This run uses the ASAP7 PDK with modified .lib files. The gates' delay, capacitance and power values were changed, so the results differ from those of the original ASAP7. The other PDK files (.lef, .gds, wire RC) are unchanged.

===== src/rtl/seg_scan_display.sv =====
// Six-digit multiplexed common-anode 7-segment driver for the clock core.
// Snapshots the time once per frame, inserts a blank cycle between digits, and blinks edited or alerted fields.
module seg_scan_display #(
  parameter logic [15:0] SCAN_DIV  = 16'd50000,
  parameter logic [23:0] BLINK_DIV = 24'd12500000
) (
  input  logic       clk,
  input  logic       reset,
  input  logic [7:0] hour,
  input  logic [7:0] minute,
  input  logic [7:0] second,
  input  logic [1:0] mode,
  input  logic       turn,
  input  logic       alert,
  output logic [5:0] an,
  output logic [6:0] seg,
  output logic       dp
);

  logic [15:0] scan_cnt;
  logic [2:0]  idx;
  logic [23:0] blink_cnt;
  logic        blink_on;
  logic [23:0] snap;

  logic        scan_wrap;
  logic        blink_wrap;
  logic [3:0]  nib;
  logic        edit_mode;
  logic        in_blink;
  logic [5:0]  an_p0;
  logic [6:0]  seg_p0;
  logic        dp_p0;

  function automatic logic [6:0] decode(input logic [3:0] d);
    logic [6:0] s;
    case (d)
      4'd0:    s = 7'b1000000;
      4'd1:    s = 7'b1111001;
      4'd2:    s = 7'b0100100;
      4'd3:    s = 7'b0110000;
      4'd4:    s = 7'b0011001;
      4'd5:    s = 7'b0010010;
      4'd6:    s = 7'b0000010;
      4'd7:    s = 7'b1111000;
      4'd8:    s = 7'b0000000;
      4'd9:    s = 7'b0010000;
      default: s = 7'b0111111;
    endcase
    return s;
  endfunction

  assign scan_wrap  = (scan_cnt == SCAN_DIV - 16'd1);
  assign blink_wrap = (blink_cnt == BLINK_DIV - 24'd1);

  // Scan, blink and frame-snapshot state
  always_ff @(posedge clk) begin
    if (reset) begin
      scan_cnt  <= '0;
      idx       <= '0;
      blink_cnt <= '0;
      blink_on  <= 1'b1;
      snap      <= '0;
    end else begin
      scan_cnt  <= scan_wrap ? 16'd0 : scan_cnt + 16'd1;
      blink_cnt <= blink_wrap ? 24'd0 : blink_cnt + 24'd1;
      if (blink_wrap)
        blink_on <= ~blink_on;
      if (scan_wrap) begin
        idx <= (idx == 3'd5) ? 3'd0 : idx + 3'd1;
        if (idx == 3'd5)
          snap <= {hour, minute, second};
      end
    end
  end

  always_comb begin
    nib       = 4'd0;
    edit_mode = (mode == 2'd1) || (mode == 2'd2);
    in_blink  = 1'b0;
    an_p0     = 6'b111111;
    seg_p0    = 7'b1111111;
    dp_p0     = 1'b1;

    case (idx)
      3'd0:    nib = snap[23:20];
      3'd1:    nib = snap[19:16];
      3'd2:    nib = snap[15:12];
      3'd3:    nib = snap[11:8];
      3'd4:    nib = snap[7:4];
      default: nib = snap[3:0];
    endcase

    // Alert blinks every digit and takes precedence over the edit field
    if (alert)
      in_blink = 1'b1;
    else if (edit_mode)
      in_blink = turn ? (idx <= 3'd1) : ((idx == 3'd2) || (idx == 3'd3));

    seg_p0 = (!blink_on && in_blink) ? 7'b1111111 : decode(nib);

    if (scan_cnt != 16'd0) begin
      an_p0 = ~(6'b000001 << idx);
      dp_p0 = ~((blink_on && ((idx == 3'd1) || (idx == 3'd3))) ||
                ((idx == 3'd5) && (mode == 2'd2)));
    end
  end

  // Output register stage
  always_ff @(posedge clk) begin
    if (reset) begin
      an  <= 6'b111111;
      seg <= 7'b1111111;
      dp  <= 1'b1;
    end else begin
      an  <= an_p0;
      seg <= seg_p0;
      dp  <= dp_p0;
    end
  end

endmodule


===== config.mk =====
export PLATFORM = asap7
export DESIGN_NAME = seg_scan_display
export DESIGN_NICKNAME = d
export VERILOG_FILES = /design/src/rtl/seg_scan_display.sv
export SDC_FILE = /design/constraint.sdc
export NUM_CORES = 1
export LEC_CHECK = 0
export BC_NLDM_LIB_FILES = /design/modified/asap7sc7p5t_AO_RVT_FF_nldm_211120.lib /design/modified/asap7sc7p5t_INVBUF_RVT_FF_nldm_220122.lib /design/modified/asap7sc7p5t_OA_RVT_FF_nldm_211120.lib /design/modified/asap7sc7p5t_SIMPLE_RVT_FF_nldm_211120.lib /design/modified/asap7sc7p5t_SEQ_RVT_FF_nldm_220123.lib
export BUFFER_PORTS_ARGS = -buffer_cell BUFx3_ASAP7_75t_R
export CORE_AREA = 1 1 12.7 12.9
export CORNER = BC
export DETAILED_ROUTE_END_ITERATION = 6
export DIE_AREA = 0 0 13.7 13.9
export GPL_TIMING_DRIVEN = 0
export PLACE_DENSITY = 0.67
export SYNTH_ARGS = -nofsm -noshare
export SYNTH_HDL_FRONTEND = slang
export SYNTH_SLANG_ARGS = --single-unit

===== constraint.sdc =====
# times in ps, capacitances in fF
create_clock -name clk -period 430 [get_ports clk]
set_clock_uncertainty 5 [all_clocks]
set_input_delay 0 -clock clk [delete_from_list [all_inputs] [get_ports clk]]
set_output_delay 0 -clock clk [all_outputs]
set_load 2 [all_outputs]

===== asap7_excerpts/config.mk =====
# Some lines of asap7/config.mk
# A value set with ?= is a default, which the design's own settings replace.
export DONT_USE_CELLS          = *x1p*_ASAP7* *xp*_ASAP7*
export DONT_USE_CELLS          += SDF* ICG*
export MIN_ROUTING_LAYER       ?= M2
export MIN_CLK_ROUTING_LAYER   ?= M4
export MAX_ROUTING_LAYER       ?= M7

===== asap7_excerpts/tech.lef =====
# Some lines of asap7/lef/asap7_tech_1x_201209.lef
LAYER M2
  TYPE ROUTING ;
  DIRECTION HORIZONTAL ;
  WIDTH 0.018 ;
  PITCH 0.045 0.036 ;
END M2
LAYER M3
  TYPE ROUTING ;
  DIRECTION VERTICAL ;
  PITCH 0.036 ;
  WIDTH 0.018 ;
END M3
LAYER M4
  TYPE ROUTING ;
  DIRECTION HORIZONTAL ;
  PITCH 0.048 ;
  WIDTH 0.024 ;
END M4
LAYER M5
  TYPE ROUTING ;
  DIRECTION VERTICAL ;
  PITCH 0.048 ;
  WIDTH 0.024 ;
END M5
LAYER M6
  TYPE ROUTING ;
  DIRECTION HORIZONTAL ;
  PITCH 0.064 ;
  WIDTH 0.032 ;
END M6
LAYER M7
  TYPE ROUTING ;
  DIRECTION VERTICAL ;
  PITCH 0.064 ;
  WIDTH 0.032 ;
  TYPE ROUTING ;
  DIRECTION VERTICAL ;
END M7
# Some lines of asap7/lef/asap7sc7p5t_28_R_1x_220121a.lef
SITE asap7sc7p5t
  CLASS CORE ;
  SIZE 0.054 BY 0.270 ;
END asap7sc7p5t

===== asap7_excerpts/setRC.tcl =====
# Some lines of asap7/setRC.tcl
# Resistance in kohm and capacitance in fF, per um of wire. Final timing uses extracted values instead.
set_layer_rc -layer M2 -resistance 4.62311E-02 -capacitance 1.84542E-01
set_layer_rc -layer M3 -resistance 3.63251E-02 -capacitance 1.53955E-01
set_layer_rc -layer M4 -resistance 2.03083E-02 -capacitance 1.89434E-01
set_layer_rc -layer M5 -resistance 1.93005E-02 -capacitance 1.71593E-01
set_layer_rc -layer M6 -resistance 1.18619E-02 -capacitance 1.76146E-01
set_layer_rc -layer M7 -resistance 1.25311E-02 -capacitance 1.47030E-01
set_wire_rc -signal -resistance 3.23151E-02 -capacitance 1.73323E-01
set_wire_rc -clock -resistance 5.13971E-02 -capacitance 1.44549E-01

===== asap7_excerpts/modified/cells.lib =====
/* Modified .lib (not the original ASAP7 values) */
/* An excerpt, not the whole library; the values are the modified ones that the flow read. It holds,
   for a selection of cell families, the type with the most instances after synthesis of the first
   run. It also covers part of the worst setup path after synthesis of the first run. Some of that
   path's arcs have their delay table, with only the index points near the path's slews and loads.
   Where several tables fit an arc's edges, the slowest sets its delay; tables that set no delay on
   this path are left out. Further tables are examples, with their first few index points only.
   Units and nominal conditions, the same in each file, are given once. Everything else is left out.
   */
/* /design/modified/asap7sc7p5t_AO_RVT_FF_nldm_211120.lib (modified) */
library (asap7sc7p5t_AO_RVT_FF_nldm_211120) {
  delay_model : table_lookup;
  capacitive_load_unit (1,ff);
  leakage_power_unit : "1pW";
  time_unit : "1ps";
  voltage_unit : "1V";
  nom_voltage : 0.77;
  lu_table_template (delay_template_7x7_x1) {
    variable_1 : input_net_transition;
    variable_2 : total_output_net_capacitance;
  }
  cell (AO21x1_ASAP7_75t_R) {
    area : 0.08748;
    leakage_power () {
      value : 101.699;
    }
    pin (Y) {
      direction : output;
      function : "(A1 * A2) + (B)";
      timing () {
        related_pin : "A1";
        timing_sense : positive_unate;
        timing_type : combinational;
        cell_rise (delay_template_7x7_x1) {
          index_1 ("5, 10, 20");
          index_2 ("0.72, 1.44, 2.88");
          values ( \
            "12.4286, 14.7214, 18.8281", \
            "13.3135, 15.6101, 19.7114", \
            "14.7787, 17.1173, 21.2622" \
          );
        }
      }
    }
    pin (A1) {
      direction : input;
      capacitance : 0.626208;
    }
    pin (A2) {
      direction : input;
      capacitance : 0.640515;
    }
    pin (B) {
      direction : input;
      capacitance : 0.640808;
    }
  }
}
/* /design/modified/asap7sc7p5t_INVBUF_RVT_FF_nldm_220122.lib (modified) */
library (asap7sc7p5t_INVBUF_RVT_FF_nldm_211120) {
  lu_table_template (delay_template_7x7_x1) {
    variable_1 : input_net_transition;
    variable_2 : total_output_net_capacitance;
  }
  cell (BUFx2_ASAP7_75t_R) {
    area : 0.0729;
    leakage_power () {
      value : 142.645;
    }
    pin (Y) {
      direction : output;
      function : "A";
    }
    pin (A) {
      direction : input;
      capacitance : 0.68668;
    }
  }
  cell (BUFx3_ASAP7_75t_R) {
    area : 0.08748;
    pin (Y) {
      direction : output;
      function : "A";
      timing () {
        related_pin : "A";
        timing_sense : positive_unate;
        timing_type : combinational;
        cell_fall (delay_template_7x7_x1) {
          index_1 ("10, 20, 40");
          index_2 ("5.76, 11.52");
          values ( \
            "17.2049, 21.7645", \
            "20.1362, 24.708", \
            "24.7272, 29.3889" \
          );
        }
      }
    }
    pin (A) {
      direction : input;
      capacitance : 0.82528;
    }
  }
  cell (INVx1_ASAP7_75t_R) {
    area : 0.04374;
    leakage_power () {
      value : 35.2255;
    }
    pin (Y) {
      direction : output;
      function : "!A";
      timing () {
        related_pin : "A";
        timing_sense : negative_unate;
        timing_type : combinational;
        cell_rise (delay_template_7x7_x1) {
          index_1 ("5, 10, 20");
          index_2 ("0.72, 1.44, 2.88");
          values ( \
            "4.01549, 5.54232, 8.53211", \
            "5.15819, 6.84248, 9.8188", \
            "6.77535, 9.01259, 12.538" \
          );
        }
      }
    }
    pin (A) {
      direction : input;
      capacitance : 0.731576;
    }
  }
}
/* /design/modified/asap7sc7p5t_OA_RVT_FF_nldm_211120.lib (modified) */
library (asap7sc7p5t_OA_RVT_FF_nldm_211120) {
  lu_table_template (delay_template_7x7_x1) {
    variable_1 : input_net_transition;
    variable_2 : total_output_net_capacitance;
  }
  power_lut_template (power_template_7x7_x1) {
    variable_1 : input_transition_time;
    variable_2 : total_output_net_capacitance;
  }
  cell (OA211x2_ASAP7_75t_R) {
    area : 0.11664;
    leakage_power () {
      value : 165.904;
    }
    pin (Y) {
      direction : output;
      function : "(A1 * B * C) + (A2 * B * C)";
      timing () {
        related_pin : "B";
        timing_sense : positive_unate;
        timing_type : combinational;
        when : "(A1 * !A2 * C)";
        cell_rise (delay_template_7x7_x1) {
          index_1 ("10, 20, 40");
          index_2 ("1.44, 2.88");
          values ( \
            "15.9636, 18.1469", \
            "17.5862, 19.77", \
            "20.1252, 22.3275" \
          );
        }
      }
      internal_power () {
        related_pin : "C";
        when : "(!A1 * A2 * B)";
        rise_power (power_template_7x7_x1) {
          index_1 ("5, 10");
          index_2 ("1.44, 2.88");
          values ( \
            "0.22494, 0.23082", \
            "0.222854, 0.228535" \
          );
        }
      }
    }
    pin (A1) {
      direction : input;
      capacitance : 0.649399;
    }
    pin (A2) {
      direction : input;
      capacitance : 0.684503;
    }
    pin (B) {
      direction : input;
      capacitance : 0.52442;
    }
    pin (C) {
      direction : input;
      capacitance : 0.536713;
    }
  }
}
/* /design/modified/asap7sc7p5t_SIMPLE_RVT_FF_nldm_211120.lib (modified) */
library (asap7sc7p5t_SIMPLE_RVT_FF_nldm_250407) {
  lu_table_template (delay_template_7x7) {
    variable_1 : input_net_transition;
    variable_2 : total_output_net_capacitance;
  }
  power_lut_template (power_template_7x7) {
    variable_1 : input_transition_time;
    variable_2 : total_output_net_capacitance;
  }
  cell (AND3x1_ASAP7_75t_R) {
    area : 0.08748;
    cell_leakage_power : 127.03;
    leakage_power () {
      value : 127.03;
    }
    pin (Y) {
      direction : output;
      function : "(A * B * C)";
    }
    pin (A) {
      direction : input;
      capacitance : 0.829719;
    }
    pin (B) {
      direction : input;
      capacitance : 0.777808;
    }
    pin (C) {
      direction : input;
      capacitance : 0.81968;
    }
  }
  cell (AND4x1_ASAP7_75t_R) {
    area : 0.10206;
    pin (Y) {
      direction : output;
      function : "(A * B * C * D)";
      timing () {
        related_pin : "D";
        timing_sense : positive_unate;
        timing_type : combinational;
        cell_rise (delay_template_7x7) {
          index_1 ("10, 20");
          index_2 ("1.44, 2.88");
          values ( \
            "30.5268, 36.4268", \
            "31.7953, 37.6907" \
          );
        }
      }
    }
    pin (A) {
      direction : input;
      capacitance : 0.835139;
    }
    pin (B) {
      direction : input;
      capacitance : 0.779601;
    }
    pin (C) {
      direction : input;
      capacitance : 0.777381;
    }
    pin (D) {
      direction : input;
      capacitance : 0.800171;
    }
  }
  cell (NAND2x1_ASAP7_75t_R) {
    area : 0.08748;
    cell_leakage_power : 110.995;
    leakage_power () {
      value : 110.995;
    }
    pin (Y) {
      direction : output;
      function : "(!A) + (!B)";
      timing () {
        related_pin : "B";
        timing_sense : negative_unate;
        timing_type : combinational;
        cell_rise (delay_template_7x7) {
          index_1 ("10, 20");
          index_2 ("0.72, 1.44");
          values ( \
            "6.86741, 8.72642", \
            "8.84066, 11.2992" \
          );
        }
        cell_fall (delay_template_7x7) {
          index_1 ("5, 10, 20");
          index_2 ("1.44, 2.88, 5.76");
          values ( \
            "5.81648, 8.41878, 13.5529", \
            "7.08123, 9.73843, 14.8851", \
            "8.76363, 12.1649, 17.5783" \
          );
        }
      }
      internal_power () {
        related_pin : "B";
        rise_power (power_template_7x7) {
          index_1 ("5, 10, 20");
          index_2 ("0.72, 1.44, 2.88");
          values ( \
            "0.31597, 0.345458, 0.372438", \
            "0.288184, 0.313767, 0.343524", \
            "0.27836, 0.293665, 0.314198" \
          );
        }
      }
    }
    pin (A) {
      direction : input;
      capacitance : 1.33794;
    }
    pin (B) {
      direction : input;
      capacitance : 1.33988;
    }
  }
  cell (NOR2x1_ASAP7_75t_R) {
    area : 0.08748;
    cell_leakage_power : 78.9014;
    leakage_power () {
      value : 78.9014;
    }
    pin (Y) {
      direction : output;
      function : "(!A * !B)";
      timing () {
        related_pin : "A";
        timing_sense : negative_unate;
        timing_type : combinational;
        cell_rise (delay_template_7x7) {
          index_1 ("5, 10, 20");
          index_2 ("0.72, 1.44, 2.88");
          values ( \
            "7.48223, 9.5654, 13.6398", \
            "8.8262, 10.9759, 15.0707", \
            "10.5577, 13.1207, 17.6706" \
          );
        }
      }
    }
    pin (A) {
      direction : input;
      capacitance : 1.13302;
    }
    pin (B) {
      direction : input;
      capacitance : 1.14836;
    }
  }
  cell (OR3x1_ASAP7_75t_R) {
    area : 0.08748;
    cell_leakage_power : 147.07;
    leakage_power () {
      value : 147.07;
    }
    pin (Y) {
      direction : output;
      function : "(A) + (B) + (C)";
    }
    pin (A) {
      direction : input;
      capacitance : 0.725601;
    }
    pin (B) {
      direction : input;
      capacitance : 0.680638;
    }
    pin (C) {
      direction : input;
      capacitance : 0.717357;
    }
  }
  cell (OR3x2_ASAP7_75t_R) {
    area : 0.10206;
    pin (Y) {
      direction : output;
      function : "(A) + (B) + (C)";
      timing () {
        related_pin : "C";
        timing_sense : positive_unate;
        timing_type : combinational;
        cell_fall (delay_template_7x7) {
          index_1 ("10, 20");
          index_2 ("2.88, 5.76, 11.52");
          values ( \
            "22.0289, 25.7062, 31.8939", \
            "23.3513, 27.0341, 33.2143" \
          );
        }
      }
    }
    pin (A) {
      direction : input;
      capacitance : 0.726574;
    }
    pin (B) {
      direction : input;
      capacitance : 0.680579;
    }
    pin (C) {
      direction : input;
      capacitance : 0.714183;
    }
  }
  cell (XOR2x2_ASAP7_75t_R) {
    area : 0.16038;
    cell_leakage_power : 280.742;
    leakage_power () {
      value : 280.742;
    }
    pin (Y) {
      direction : output;
      function : "(A * !B) + (!A * B)";
      timing () {
        related_pin : "A";
        timing_sense : non_unate;
        timing_type : combinational;
        cell_rise (delay_template_7x7) {
          index_1 ("5, 10, 20");
          index_2 ("1.44, 2.88, 5.76");
          values ( \
            "17.8379, 19.8343, 23.2327", \
            "18.971, 20.9705, 24.3683", \
            "20.9416, 22.9428, 26.3427" \
          );
        }
      }
    }
    pin (A) {
      direction : input;
      capacitance : 1.0257;
    }
    pin (B) {
      direction : input;
      capacitance : 1.11419;
    }
  }
}
/* /design/modified/asap7sc7p5t_SEQ_RVT_FF_nldm_220123.lib (modified) */
library (asap7sc7p5t_SEQ_RVT_FF_nldm_220123) {
  lu_table_template (delay_template_7x7) {
    variable_1 : input_net_transition;
    variable_2 : total_output_net_capacitance;
  }
  power_lut_template (passive_power_template_7x1) {
    variable_1 : input_transition_time;
  }
  cell (DFFHQNx1_ASAP7_75t_R) {
    area : 0.2916;
    leakage_power () {
      value : 150.698;
    }
    pin (QN) {
      direction : output;
      function : "IQN";
      timing () {
        related_pin : "CLK";
        timing_sense : non_unate;
        timing_type : rising_edge;
        cell_rise (delay_template_7x7) {
          index_1 ("5, 10, 20");
          index_2 ("2.88, 5.76, 11.52");
          values ( \
            "36.5783, 44.4186, 58.1427", \
            "37.9021, 45.76, 59.4954", \
            "40.1368, 47.9784, 61.7014" \
          );
        }
      }
    }
    pin (CLK) {
      direction : input;
      capacitance : 0.689053;
      internal_power () {
        when : "(!D * !QN)";
        fall_power (passive_power_template_7x1) {
          index_1 ("5, 10");
          values ( \
            "0.795632, 0.78921" \
          );
        }
      }
    }
    pin (D) {
      direction : input;
      capacitance : 0.820182;
    }
    ff (IQN,IQNN) {
      clocked_on : "CLK";
      next_state : "!D";
    }
  }
}

Results with the modified .lib:
The excerpt's cells in the synthesized netlist of the first run
Instances and area
  DFFHQNx1: number 82, area 23.911 um2
  NAND2x1: number 53, area 4.636 um2
  AND3x1: number 33, area 2.887 um2
  INVx1: number 30, area 1.312 um2
  OA211x2: number 28, area 3.266 um2
  OR3x1: number 26, area 2.274 um2
  AO21x1: number 21, area 1.837 um2
  BUFx2: number 15, area 1.094 um2
  XOR2x2: number 9, area 1.443 um2
  AND4x1: number 7, area 0.714 um2
  NOR2x1: number 6, area 0.525 um2
  OR3x2: number 1, area 0.102 um2
  BUFx3: number 1, area 0.087 um2
  other types (15): number 82, area 9.142 um2
  all cells: number 394, area 53.232 um2

Cell delays on the worst setup path before layout of the first run
Ideal clock, no wire load.
Launch
  path kind: reg2reg
  clock arrival at the launching flip-flop: 0.0 ps
Arcs
  DFFHQNx1: timing arc CLK -> QN, edge in and out rise -> rise, slew at the input 0.0 ps, load 4.20 fF, cell delay 38.8 ps, arrival at the output 38.8 ps
  AND4x1: timing arc B -> Y, edge in and out rise -> rise, slew at the input 28.6 ps, load 0.80 fF, cell delay 30.3 ps, arrival at the output 69.2 ps
  AND4x1: timing arc D -> Y, edge in and out rise -> rise, slew at the input 13.7 ps, load 2.00 fF, cell delay 33.3 ps, arrival at the output 102.5 ps
  AND3x4: timing arc A -> Y, edge in and out rise -> rise, slew at the input 22.4 ps, load 4.26 fF, cell delay 30.4 ps, arrival at the output 132.9 ps
  NAND2x1: timing arc B -> Y, edge in and out rise -> fall, slew at the input 15.5 ps, load 2.16 fF, cell delay 9.5 ps, arrival at the output 142.4 ps
  OR3x2: timing arc C -> Y, edge in and out fall -> fall, slew at the input 12.8 ps, load 5.21 fF, cell delay 25.4 ps, arrival at the output 167.8 ps
  BUFx3: timing arc A -> Y, edge in and out fall -> fall, slew at the input 15.6 ps, load 10.78 fF, cell delay 22.8 ps, arrival at the output 190.6 ps
  NAND2x1: timing arc B -> Y, edge in and out fall -> rise, slew at the input 19.8 ps, load 0.52 fF, cell delay 8.1 ps, arrival at the output 198.8 ps
  OA211x2: timing arc B -> Y, edge in and out rise -> rise, slew at the input 10.5 ps, load 0.82 fF, cell delay 15.1 ps, arrival at the output 213.9 ps
At the end point
  data arrival time: 213.9 ps
  required time: 412.1 ps
  path slack: 198.2 ps

Results with the modified .lib:
==> results.cfg, run 1 <==
[routing]
dr.pass1.iters = 3
wire_per_inst_um = 1.540
first_iter_violations = 104
routed_wl_um = 992
viasPerCell = 6.169
ant_nets = 0
vias = 3973
drc = 0

[yosys]
synth_area_um2 = 53.23
async_flop_share_pct = 0
synth_ff_type = DFFHQNx1
yosysTopAreaCellShare_pct = 44.92
ys_seq_elements = 82
synth.cells.most_frequent = DFFHQNx1 (82), NAND2x1 (53), AND3x1 (33), INVx1 (30), OA211x2 (28)
synth_nets = 424
synth.avg_cell_area_um2 = 0.1351
synth.top_cells.by_area = DFFHQNx1 (45%), NAND2x1 (8.7%), OA211x2 (6.1%), AND3x1 (5.4%), OR3x1 (4.3%)
synth_most_common_cell = DFFHQNx1
ys_seq_area_share_pct = 44.92
yosys_warnings = 1
syn-instance-count = 394
yosysTopAreaCell = DFFHQNx1
synth_cell_types = 28

[floorplan]
core_um2 = 135.4
fp.dieH_um = 13.90
initial_core_util_pct = 39.31
io_pins = 44
fp.dieArea_um2 = 190.4
die_w_um = 13.70
fp-row-count = 43

[power_and_ir_drop]
comb_power_share_pct = 8.2
power.switching_mw = 0.1482
vdd_ir_drop_max_mv = 2.257
p_int_mw = 0.3954
pwr-share-seq_pct = 58.4
p_leak_nw = 69.43
clock_power_share_pct = 33.4
powerDensity_nw_per_um2 = 7924
p_sw_share_pct = 27.25

[sta]
finalWorstPathRequiredPeriod_ps = 259.4
tightest_slew_ps = 62.76
setup_viol = 0
final.setup.tns_ps = 0
rsz0062_at_grt = no
fmax_ghz = 3.855
fin_crit_sh_pct = 60.33
hold_violations = 0
final_max_slew_viol_count = 0
maxSlewHeadroom_pct = 80.39
hold_ws_ps = 6.782

[place]
placed_area_um2 = 59.50
hpwl_um = 663.9
portBuffers = 43
gp_congestion = 0.5331

[clock_tree]
insertion_delay_ps = 48
cts.sink_count = 82
cts_made_buffers = 9
h-tree-depth = 3
root_buffer = BUFx4
cts_buffer_depth = 2
ctsResizeCount = 0
path_clk_slew_ps = 22
tritoncts = built
cts_setup_buffers = 0

[hold_path]
hp-start = hour[1]
min_to = snap[17]$_SDFFE_PP0P_
hp-class = input port to flip-flop
hold_depth = 6

[cells_and_area]
drive_above_1_share_pct = 47.67
postLayoutCoreUtil_pct = 50.66
fin_area_um2 = 68.60
syn2layout_area_growth_pct = 28.87
nNetsFinal = 583
diodes = 0

[global_route]
grt_usage_pct = 6.621
grt_pass1_wl_um = 1654
grt_max_degree = 14
gr-total-overflow = 0
grt_pass1_vias = 3812

[worst_setup_path]
start_kind = flip-flop
end_kind = flip-flop
crit_fanout = 10
ff2ff_path_depth = 9
worstPathArrival_ps = 295
reg2reg_from = scan_cnt[11]$_SDFF_PP0_
r2r_end = snap[19]$_SDFFE_PP0P_
reg2reg_slack_ps = 171
critPathKind = flip-flop to flip-flop
cp_data_required_time_ps = 465

[run]
maxCapViolCount = 0

[run_status]
outcome = finished, final reports clean
## registers in the layout, indices dropped and copies added (netlist names)
signal     flops
seg            7
an             6
dp             1
idx            3
blink_cnt     24
snap          24
scan_cnt      16
blink_on       1
## metrics by stage
stage                     setup slack [ps]  instances  total power, mW
after global routing                 163.7        644           0.5549
final                                170.6        644           0.5436
after global placement               187.1        523           0.3588
after detailed placement             184.2        523           0.3592
after floorplan                      198.2        394           0.3464
after CTS                            171.5        644           0.5446
## layout by cell type, fill, tap and decap left out, types with 2 or more instances in the layout
cell type and count:
BUFx2 120, DFFHQNx1 82, NAND2x1 53, BUFx3 44, AND3x1 33, INVx1 30
OA211x2 28, OR3x1 26, AO21x1 21, AND2x2 17, OR2x2 15, OAI21x1 13
OR4x1 11, XOR2x2 9, BUFx4 9, AND4x1 7, OA21x2 7, NOR2x1 6
AOI21x1 4, XNOR2x2 3, OR5x1 3, BUFx12f 3, INVx2 3, INVx4 2
## kinds of logic (layout without fill, tap and decap cells)
kind of cell,count (synthesis),in the layout,share of synthesized area (%)
AND/OR/NAND/NOR,174,174,29.55
flip-flops,82,82,44.92
AO/OA/AOI/OAI,76,76,15.53
buffers and inverters,50,214,6.382
XOR/XNOR,12,12,3.615
## repair_timing
action / 4_1_cts / 5_1_grt
hold buffers: 105 / 0
endpoints found under the setup margin: 0 / 0
endpoints found under the hold margin: 49 / 0
## critical path, stage by stage (launching register included)
cell      delay, ps
DFFHQNx1         45
AND4x1           34
AND4x1           35
AND3x4           32
NAND2x1          11
OR3x2            26
BUFx3            23
NAND2x1          10
OA211x2          15
BUFx2            12
## cell type report
type	count	area, µm²
clock inverter	7	0.5249
multi-input combinational	262	25.92
timing repair buffer	148	11.42
buffer	20	2.085
tap	86	2.508
clock buffer	9	0.9185
fill	671	66.82
inverter	30	1.312
sequential	82	23.91
## worst max-delay path by stage
| stage | from | endpoint | slack, ps |
|---|---|---|---|
| floorplan | scan_cnt[11]$_SDFF_PP0_ | snap[21]$_SDFFE_PP0P_ | 198 |
| global placement | scan_cnt[11]$_SDFF_PP0_ | snap[19]$_SDFFE_PP0P_ | 187 |
| detailed placement | scan_cnt[11]$_SDFF_PP0_ | snap[20]$_SDFFE_PP0P_ | 184 |
| CTS | scan_cnt[11]$_SDFF_PP0_ | snap[20]$_SDFFE_PP0P_ | 171 |
| global route | scan_cnt[11]$_SDFF_PP0_ | snap[20]$_SDFFE_PP0P_ | 164 |
| finish | scan_cnt[11]$_SDFF_PP0_ | snap[19]$_SDFFE_PP0P_ | 171 |
## routing by layer
layer / part of all wire, % / wire, µm / track usage [%]
M2: 43 / 426 / 14.82
M3: 48 / 473 / 12.78
M4: 5.3 / 53 / 1.867
M5: 4.0 / 40 / 2.976
M6: 0 / 0 / 0
M7: 0 / 0 / 0
## power groups by stage
stage | Combinational (mW) | Clock (mW) | Sequential [mW]
6_report | 0.0448 | 0.181 | 0.317
5_1_grt | 0.0466 | 0.191 | 0.317
4_1_cts | 0.0445 | 0.183 | 0.317
3_5_place_dp | 0.0291 | 0 | 0.330
3_3_place_gp | 0.0288 | 0 | 0.330
2_1_floorplan | 0.0167 | 0 | 0.330
(Power assumes the default switching activity.)
==> inputs of run 2 (changes only) <==
--- a/config.mk
+++ b/config.mk
@@ -5,12 +5,13 @@
 export SDC_FILE = /design/constraint.sdc
 export NUM_CORES = 1
 export LEC_CHECK = 0
+export ABC_AREA = 1
 export BC_NLDM_LIB_FILES = /design/modified/asap7sc7p5t_AO_RVT_FF_nldm_211120.lib /design/modified/asap7sc7p5t_INVBUF_RVT_FF_nldm_220122.lib /design/modified/asap7sc7p5t_OA_RVT_FF_nldm_211120.lib /design/modified/asap7sc7p5t_SIMPLE_RVT_FF_nldm_211120.lib /design/modified/asap7sc7p5t_SEQ_RVT_FF_nldm_220123.lib
 export BUFFER_PORTS_ARGS = -buffer_cell BUFx3_ASAP7_75t_R
-export CORE_AREA = 1 1 12.7 12.9
+export CORE_AREA = 1 1 13.8 14
 export CORNER = BC
 export DETAILED_ROUTE_END_ITERATION = 6
-export DIE_AREA = 0 0 13.7 13.9
+export DIE_AREA = 0 0 14.8 15
 export GPL_TIMING_DRIVEN = 0
 export PLACE_DENSITY = 0.67
 export SYNTH_ARGS = -nofsm -noshare
==> constraint.sdc (replaced) <==
# times in ps, capacitances in fF
create_clock -name clk -period 240 [get_ports clk]
set_clock_uncertainty 5 [all_clocks]
set_input_delay 0 -clock clk [delete_from_list [all_inputs] [get_ports clk]]
set_output_delay 0 -clock clk [all_outputs]
set_load 2 [all_outputs]
Results with the modified .lib:
==> results.cfg, run 2 <==
[global_route]
grt_pass1_wl_um = 1968
grt_max_degree = 13
grt_pass1_vias = 4512
grt_usage_pct = 6.835
gr-total-overflow = 0

[worst_setup_path]
slowest_delay_ps = 44
end_kind = flip-flop
critPathKind = flip-flop to flip-flop
crit_family = buffers and inverters
path_buf_inv = 5
worstPathArrival_ps = 267
slowest_stage = DFFHQNx1
crit_chain = NOR2x1 -> NAND2x1 -> OR5x1 -> BUFx3 -> INVx3 -> NAND2x2 -> BUFx6f -> OAI21x1 -> BUFx2 -> NOR2x1 -> BUFx2
crit_cells = 11
ff2ff_path_depth = 11
reg2reg_from = scan_cnt[0]$_SDFF_PP0_
start_kind = flip-flop
startpoint = scan_cnt[0]$_SDFF_PP0_
crit_fanout = 10
cp_data_required_time_ps = 276

[power_and_ir_drop]
powerDensity_nw_per_um2 = 12320
vdd_ir_drop_max_mv = 4.155
p_leak_nw = 76.20

[routing]
wire_per_inst_um = 1.495
routed_wl_um = 1147
vias = 4487
ant_nets = 0
drc = 0
first_iter_violations = 51
dr.pass1.iters = 4
viasPerCell = 5.850

[yosys]
ys_seq_area_share_pct = 37.23
synth_nets = 534
synth_most_common_cell = DFFHQNx1
synth_ff_type = DFFHQNx1
ys_seq_elements = 82
yosysTopAreaCell = DFFHQNx1
synth.avg_cell_area_um2 = 0.1274
synth-compound-area-share_pct = 16.71
synthSimpleGateAreaFrac_pct = 31.28
synth_adder_area_share_pct = 0
synth.top_cells.by_area = DFFHQNx1 (37%), OAI21x1 (12%), NOR2x1 (10%), NAND2x1 (5.9%), INVx1 (5.4%)
synth_comb_area_leader = simple AND/OR/NAND/NOR gates
synth_cell_types = 34
yosys_warnings = 1
syn-instance-count = 504
synth.cells.most_frequent = DFFHQNx1 (82), INVx1 (80), NOR2x1 (74), OAI21x1 (64), NAND2x1 (43)
synth_xor_area_share_pct = 5.494
yosysTopAreaCellShare_pct = 37.23
synth_area_um2 = 64.23
async_flop_share_pct = 0

[cells_and_area]
final_cell_mix = BUFx2 (118), DFFHQNx1 (81), INVx1 (80), NOR2x1 (74), OAI21x1 (64)
postLayoutCoreUtil_pct = 49.59
drive_above_1_share_pct = 38.19
syn2layout_area_growth_pct = 24.86
diodes = 0
nNetsFinal = 698
multi_input_area_um2 = 34.35
reg_top3 = blink_cnt (24), snap (24), scan_cnt (16)
final.fill_count = 829
layout_commonest_cell = BUFx2
seqCellArea_um2 = 23.93

[clock_tree]
path_clk_slew_ps = 21
insertion_delay_ps = 49
cts_buffer_depth = 2
h-tree-depth = 3
tritoncts = built
cts.sink_count = 82
cts_made_buffers = 9
root_buffer = BUFx4

[sta]
final.setup.tns_ps = 0
setup_ws_ps = 8.891
rsz0062_at_grt = no
setup_viol = 0
fin_crit_sh_pct = 96.30
hold_ws_ps = 3.608
hold_violations = 0
tightest_slew_ps = 69.24
finalWorstPathRequiredPeriod_ps = 231.1
maxSlewHeadroom_pct = 78.36
final_max_slew_viol_count = 0
fmax_ghz = 4.327

[floorplan]
die_w_um = 14.80
fp.dieArea_um2 = 222.0
io_pins = 44
core_um2 = 161.7
initial_core_util_pct = 39.71
fp.dieH_um = 15
fp-row-count = 47

[run]
maxCapViolCount = 0

[hold_path]
hold_depth = 7
hp-start = hour[7]
hp-class = input port to flip-flop

[place]
hpwl_um = 861.7
portBuffers = 43
gp_congestion = 0.5301
post-place-ws_ps = 25.53

[run_status]
outcome = finished, final reports clean
-- run 2: cell types whose count changed after synthesis, moves of 28 or more --
cell     before  now
AND3x1       33    4
OAI21x1      13   64
NOR2x1        6   74
OA211x2      28    0
INVx1        30   80
-- run 2: cell type report --
cell class | instances | area share (%)
plain buffers | 18 | 2.655
clock buffers | 12 | 1.418
clock inverters | 4 | 0.3455
inverters | 84 | 4.782
multi-input cells | 320 | 42.84
flip-flops and latches | 82 | 29.84
well taps | 94 | 3.418
repair buffers | 153 | 14.71
-- run 2: where the power goes --
part	leakage [nW]	internal (mW)	switching [mW]
registers	13.1	0.562	0.00505
logic	61.6	0.0519	0.0468
clock network	1.53	0.106	0.216
-- run 2: worst reg2reg max path, stage delays in order, from the launching register on --
cell      delay, ps
DFFHQNx1         44
NOR2x1           24
NAND2x1          17
OR5x1            16
BUFx3            22
INVx3            10
NAND2x2          17
BUFx6f           24
OAI21x1          10
BUFx2            15
NOR2x1            7
BUFx2            13
-- run 2: logic make-up after synthesis --
logic type,after synthesis
compound gates,94
simple gates,204
buf+inv,102
flops,82
xor+xnor,22
-- run 2: final timing paths --
| check | to | slack [ps] |
|---|---|---|
| setup / recovery | snap[5]$_SDFFE_PP0P_ | 9 |
| hold / removal | snap[23]$_SDFFE_PP0P_ | 4 |
| setup reg to reg | snap[5]$_SDFFE_PP0P_ | 9 |
| hold reg to reg | snap[17]$_SDFFE_PP0P_ | 38 |
-- run 2: per-stage QoR --
step / cells / total power, mW / instance area (µm²)
CTS: 766 / 0.9933 / 80.09
finish: 767 / 0.9877 / 80.19
floorplan: 504 / 0.6330 / 64.22
global route: 767 / 1.013 / 80.19
detailed placement: 641 / 0.6597 / 70.73
global placement: 641 / 0.6590 / 70.73
-- run 2: what timing repair did --
action,in CTS,in global routing
endpoints found under the setup margin,0,18
hold endpoints to repair,50,0
resized for setup,0,1
hold buffers,109,0
setup buffers,0,1
-- run 2: routing by layer --
| layer | track usage [%] | part of all wire (%) | wire length, µm |
|---|---|---|---|
| M5 | 2.156 | 3.0 | 34 |
| M4 | 2.285 | 6.6 | 76 |
| M7 | 0 | 0 | 0 |
| M3 | 14.04 | 50 | 574 |
| M6 | 0 | 0 | 0 |
| M2 | 14.72 | 40 | 462 |
==> inputs of run 3 (changes only) <==
==> constraint.sdc (replaced) <==
# times in ps, capacitances in fF
create_clock -name clk -period 215 [get_ports clk]
set_clock_uncertainty 5 [all_clocks]
set_input_delay 0 -clock clk [delete_from_list [all_inputs] [get_ports clk]]
set_output_delay 0 -clock clk [all_outputs]
set_load 2 [all_outputs]
Results with the modified .lib:
==> results.cfg, run 3 (synthesized netlist as in run 2, its figures left out) <==
[floorplan]
die_w_um = 14.80
initial_core_util_pct = 39.71
core_um2 = 161.7
fp-row-count = 47
io_pins = 44
fp.dieArea_um2 = 222.0
fp.dieH_um = 15

[cells_and_area]
syn2layout_area_growth_pct = 25.13
postLayoutCoreUtil_pct = 49.69
reg_top3 = blink_cnt (24), snap (24), scan_cnt (16)
final_cell_mix = BUFx2 (118), INVx1 (80), DFFHQNx1 (80), NOR2x1 (73), OAI21x1 (64)
fin_area_um2 = 80.37
nNetsFinal = 699
layout_commonest_cell = BUFx2
layoutNonFillerInstCount = 768
final.fill_count = 845
diodes = 0
drive_above_1_share_pct = 38.72

[sta]
finalWorstPathRequiredPeriod_ps = 207.6
fin_crit_sh_pct = 96.55
final_max_slew_viol_count = 0
fmax_ghz = 4.817
setup_viol = 0
hold_violations = 0
hold_ws_ps = 4.292
final.setup.tns_ps = 0
rsz0062_at_grt = no
tightest_slew_ps = 69.04
maxSlewHeadroom_pct = 78.43

[place]
hpwl_um = 861.7
placed_area_um2 = 70.73
dp_cells = 641
portBuffers = 43
gp_congestion = 0.5301

[routing]
routed_wl_um = 1161
dr.pass1.iters = 4
vias = 4551
ant_nets = 0
drc = 0
wire_per_inst_um = 1.512
viasPerCell = 5.926
first_iter_violations = 60

[clock_tree]
cts.sink_count = 82
tritoncts = built
cts_made_buffers = 9
root_buffer = BUFx4
cts_buffer_depth = 2
path_clk_slew_ps = 21
h-tree-depth = 3
insertion_delay_ps = 49

[worst_setup_path]
worstPathArrival_ps = 241
start_kind = flip-flop
slowest_delay_ps = 44
end_kind = flip-flop
crit_chain = BUFx2 -> OR4x2 -> NAND3x2 -> NOR2x2 -> NAND2x2 -> AOI21x1 -> NAND2x1
critPathKind = flip-flop to flip-flop
crit_fanout = 10
slowest_stage = DFFHQNx1
cp_data_required_time_ps = 248

[run]
maxCapViolCount = 0

[power_and_ir_drop]
vdd_ir_drop_max_mv = 4.659
p_leak_nw = 75.75
powerDensity_nw_per_um2 = 13820

[global_route]
grt_pass1_wl_um = 1981
gr-total-overflow = 0
grt_usage_pct = 6.891
grt_max_degree = 13
grt_pass1_vias = 4571

[run_status]
outcome = finished, final reports clean

[hold_path]
hp-class = input port to flip-flop
## run 3: worst max-delay path: cells and delay by family (launching register included)
kind,cells,cell delay (ps)
AND/OR/NAND/NOR,5,88
flip-flops,1,44
buffers and inverters,1,32
AO/OA/AOI/OAI,1,24
## run 3: cell type report
type | instances | area, µm² | area share [%]
clock buffers | 12 | 1.137 | 1.415
multi-input cells | 320 | 34.42 | 42.83
flip-flops and latches | 82 | 23.94 | 29.79
inverters | 84 | 3.835 | 4.771
repair buffers | 154 | 11.88 | 14.79
plain buffers | 18 | 2.129 | 2.649
well taps | 94 | 2.741 | 3.411
clock inverters | 4 | 0.2770 | 0.3447
## run 3: path summary, 6_finish.rpt
check | slack [ps] | endpoint | start | cells after the start
max | 7 | seg[5]$_SDFF_PP1_ | idx[0]$_SDFFE_PP0P_ | 7
min | 4 | snap[3]$_SDFFE_PP0P_ | second[3] | 7
max reg2reg | 7 | seg[5]$_SDFF_PP1_ | idx[0]$_SDFFE_PP0P_ | 7
min reg2reg | 38 | snap[13]$_SDFFE_PP0P_ | snap[13]$_SDFFE_PP0P_ | 3
## run 3: report_power, final
part,internal (mW),switching [mW]
Combinational,0.0632,0.0548
Sequential,0.628,0.00611
Clock,0.118,0.241
Total,0.809,0.302
## run 3: routing by layer
metal	track usage (%)	part of all wire [%]	wire length, µm	up-vias
M2	14.61	40	467	2438
M1	-	-	-	1951
M3	14.40	51	588	133
M7	0	0	0	-
M6	0	0	0	0
M5	2.119	2.9	34	0
M4	2.285	6.2	72	29
## run 3: through the flow
| stage | setup WS, ps | total power [mW] |
|---|---|---|
| final | 7.407 | 1.111 |
| after global routing | 2.512 | 1.138 |
| after CTS | 0.9461 | 1.116 |
| after detailed placement | 0.5274 | 0.7364 |
| after global placement | 4.275 | 0.7356 |
| after floorplan | 18.54 | 0.7067 |
## run 3: what timing repair did
action                                 CTS  global route
pin swaps                                1             1
setup endpoints to repair                2            25
setup buffers                            0             2
resized for setup                        1             3
hold buffers                           109             0
endpoints found under the hold margin   50             0
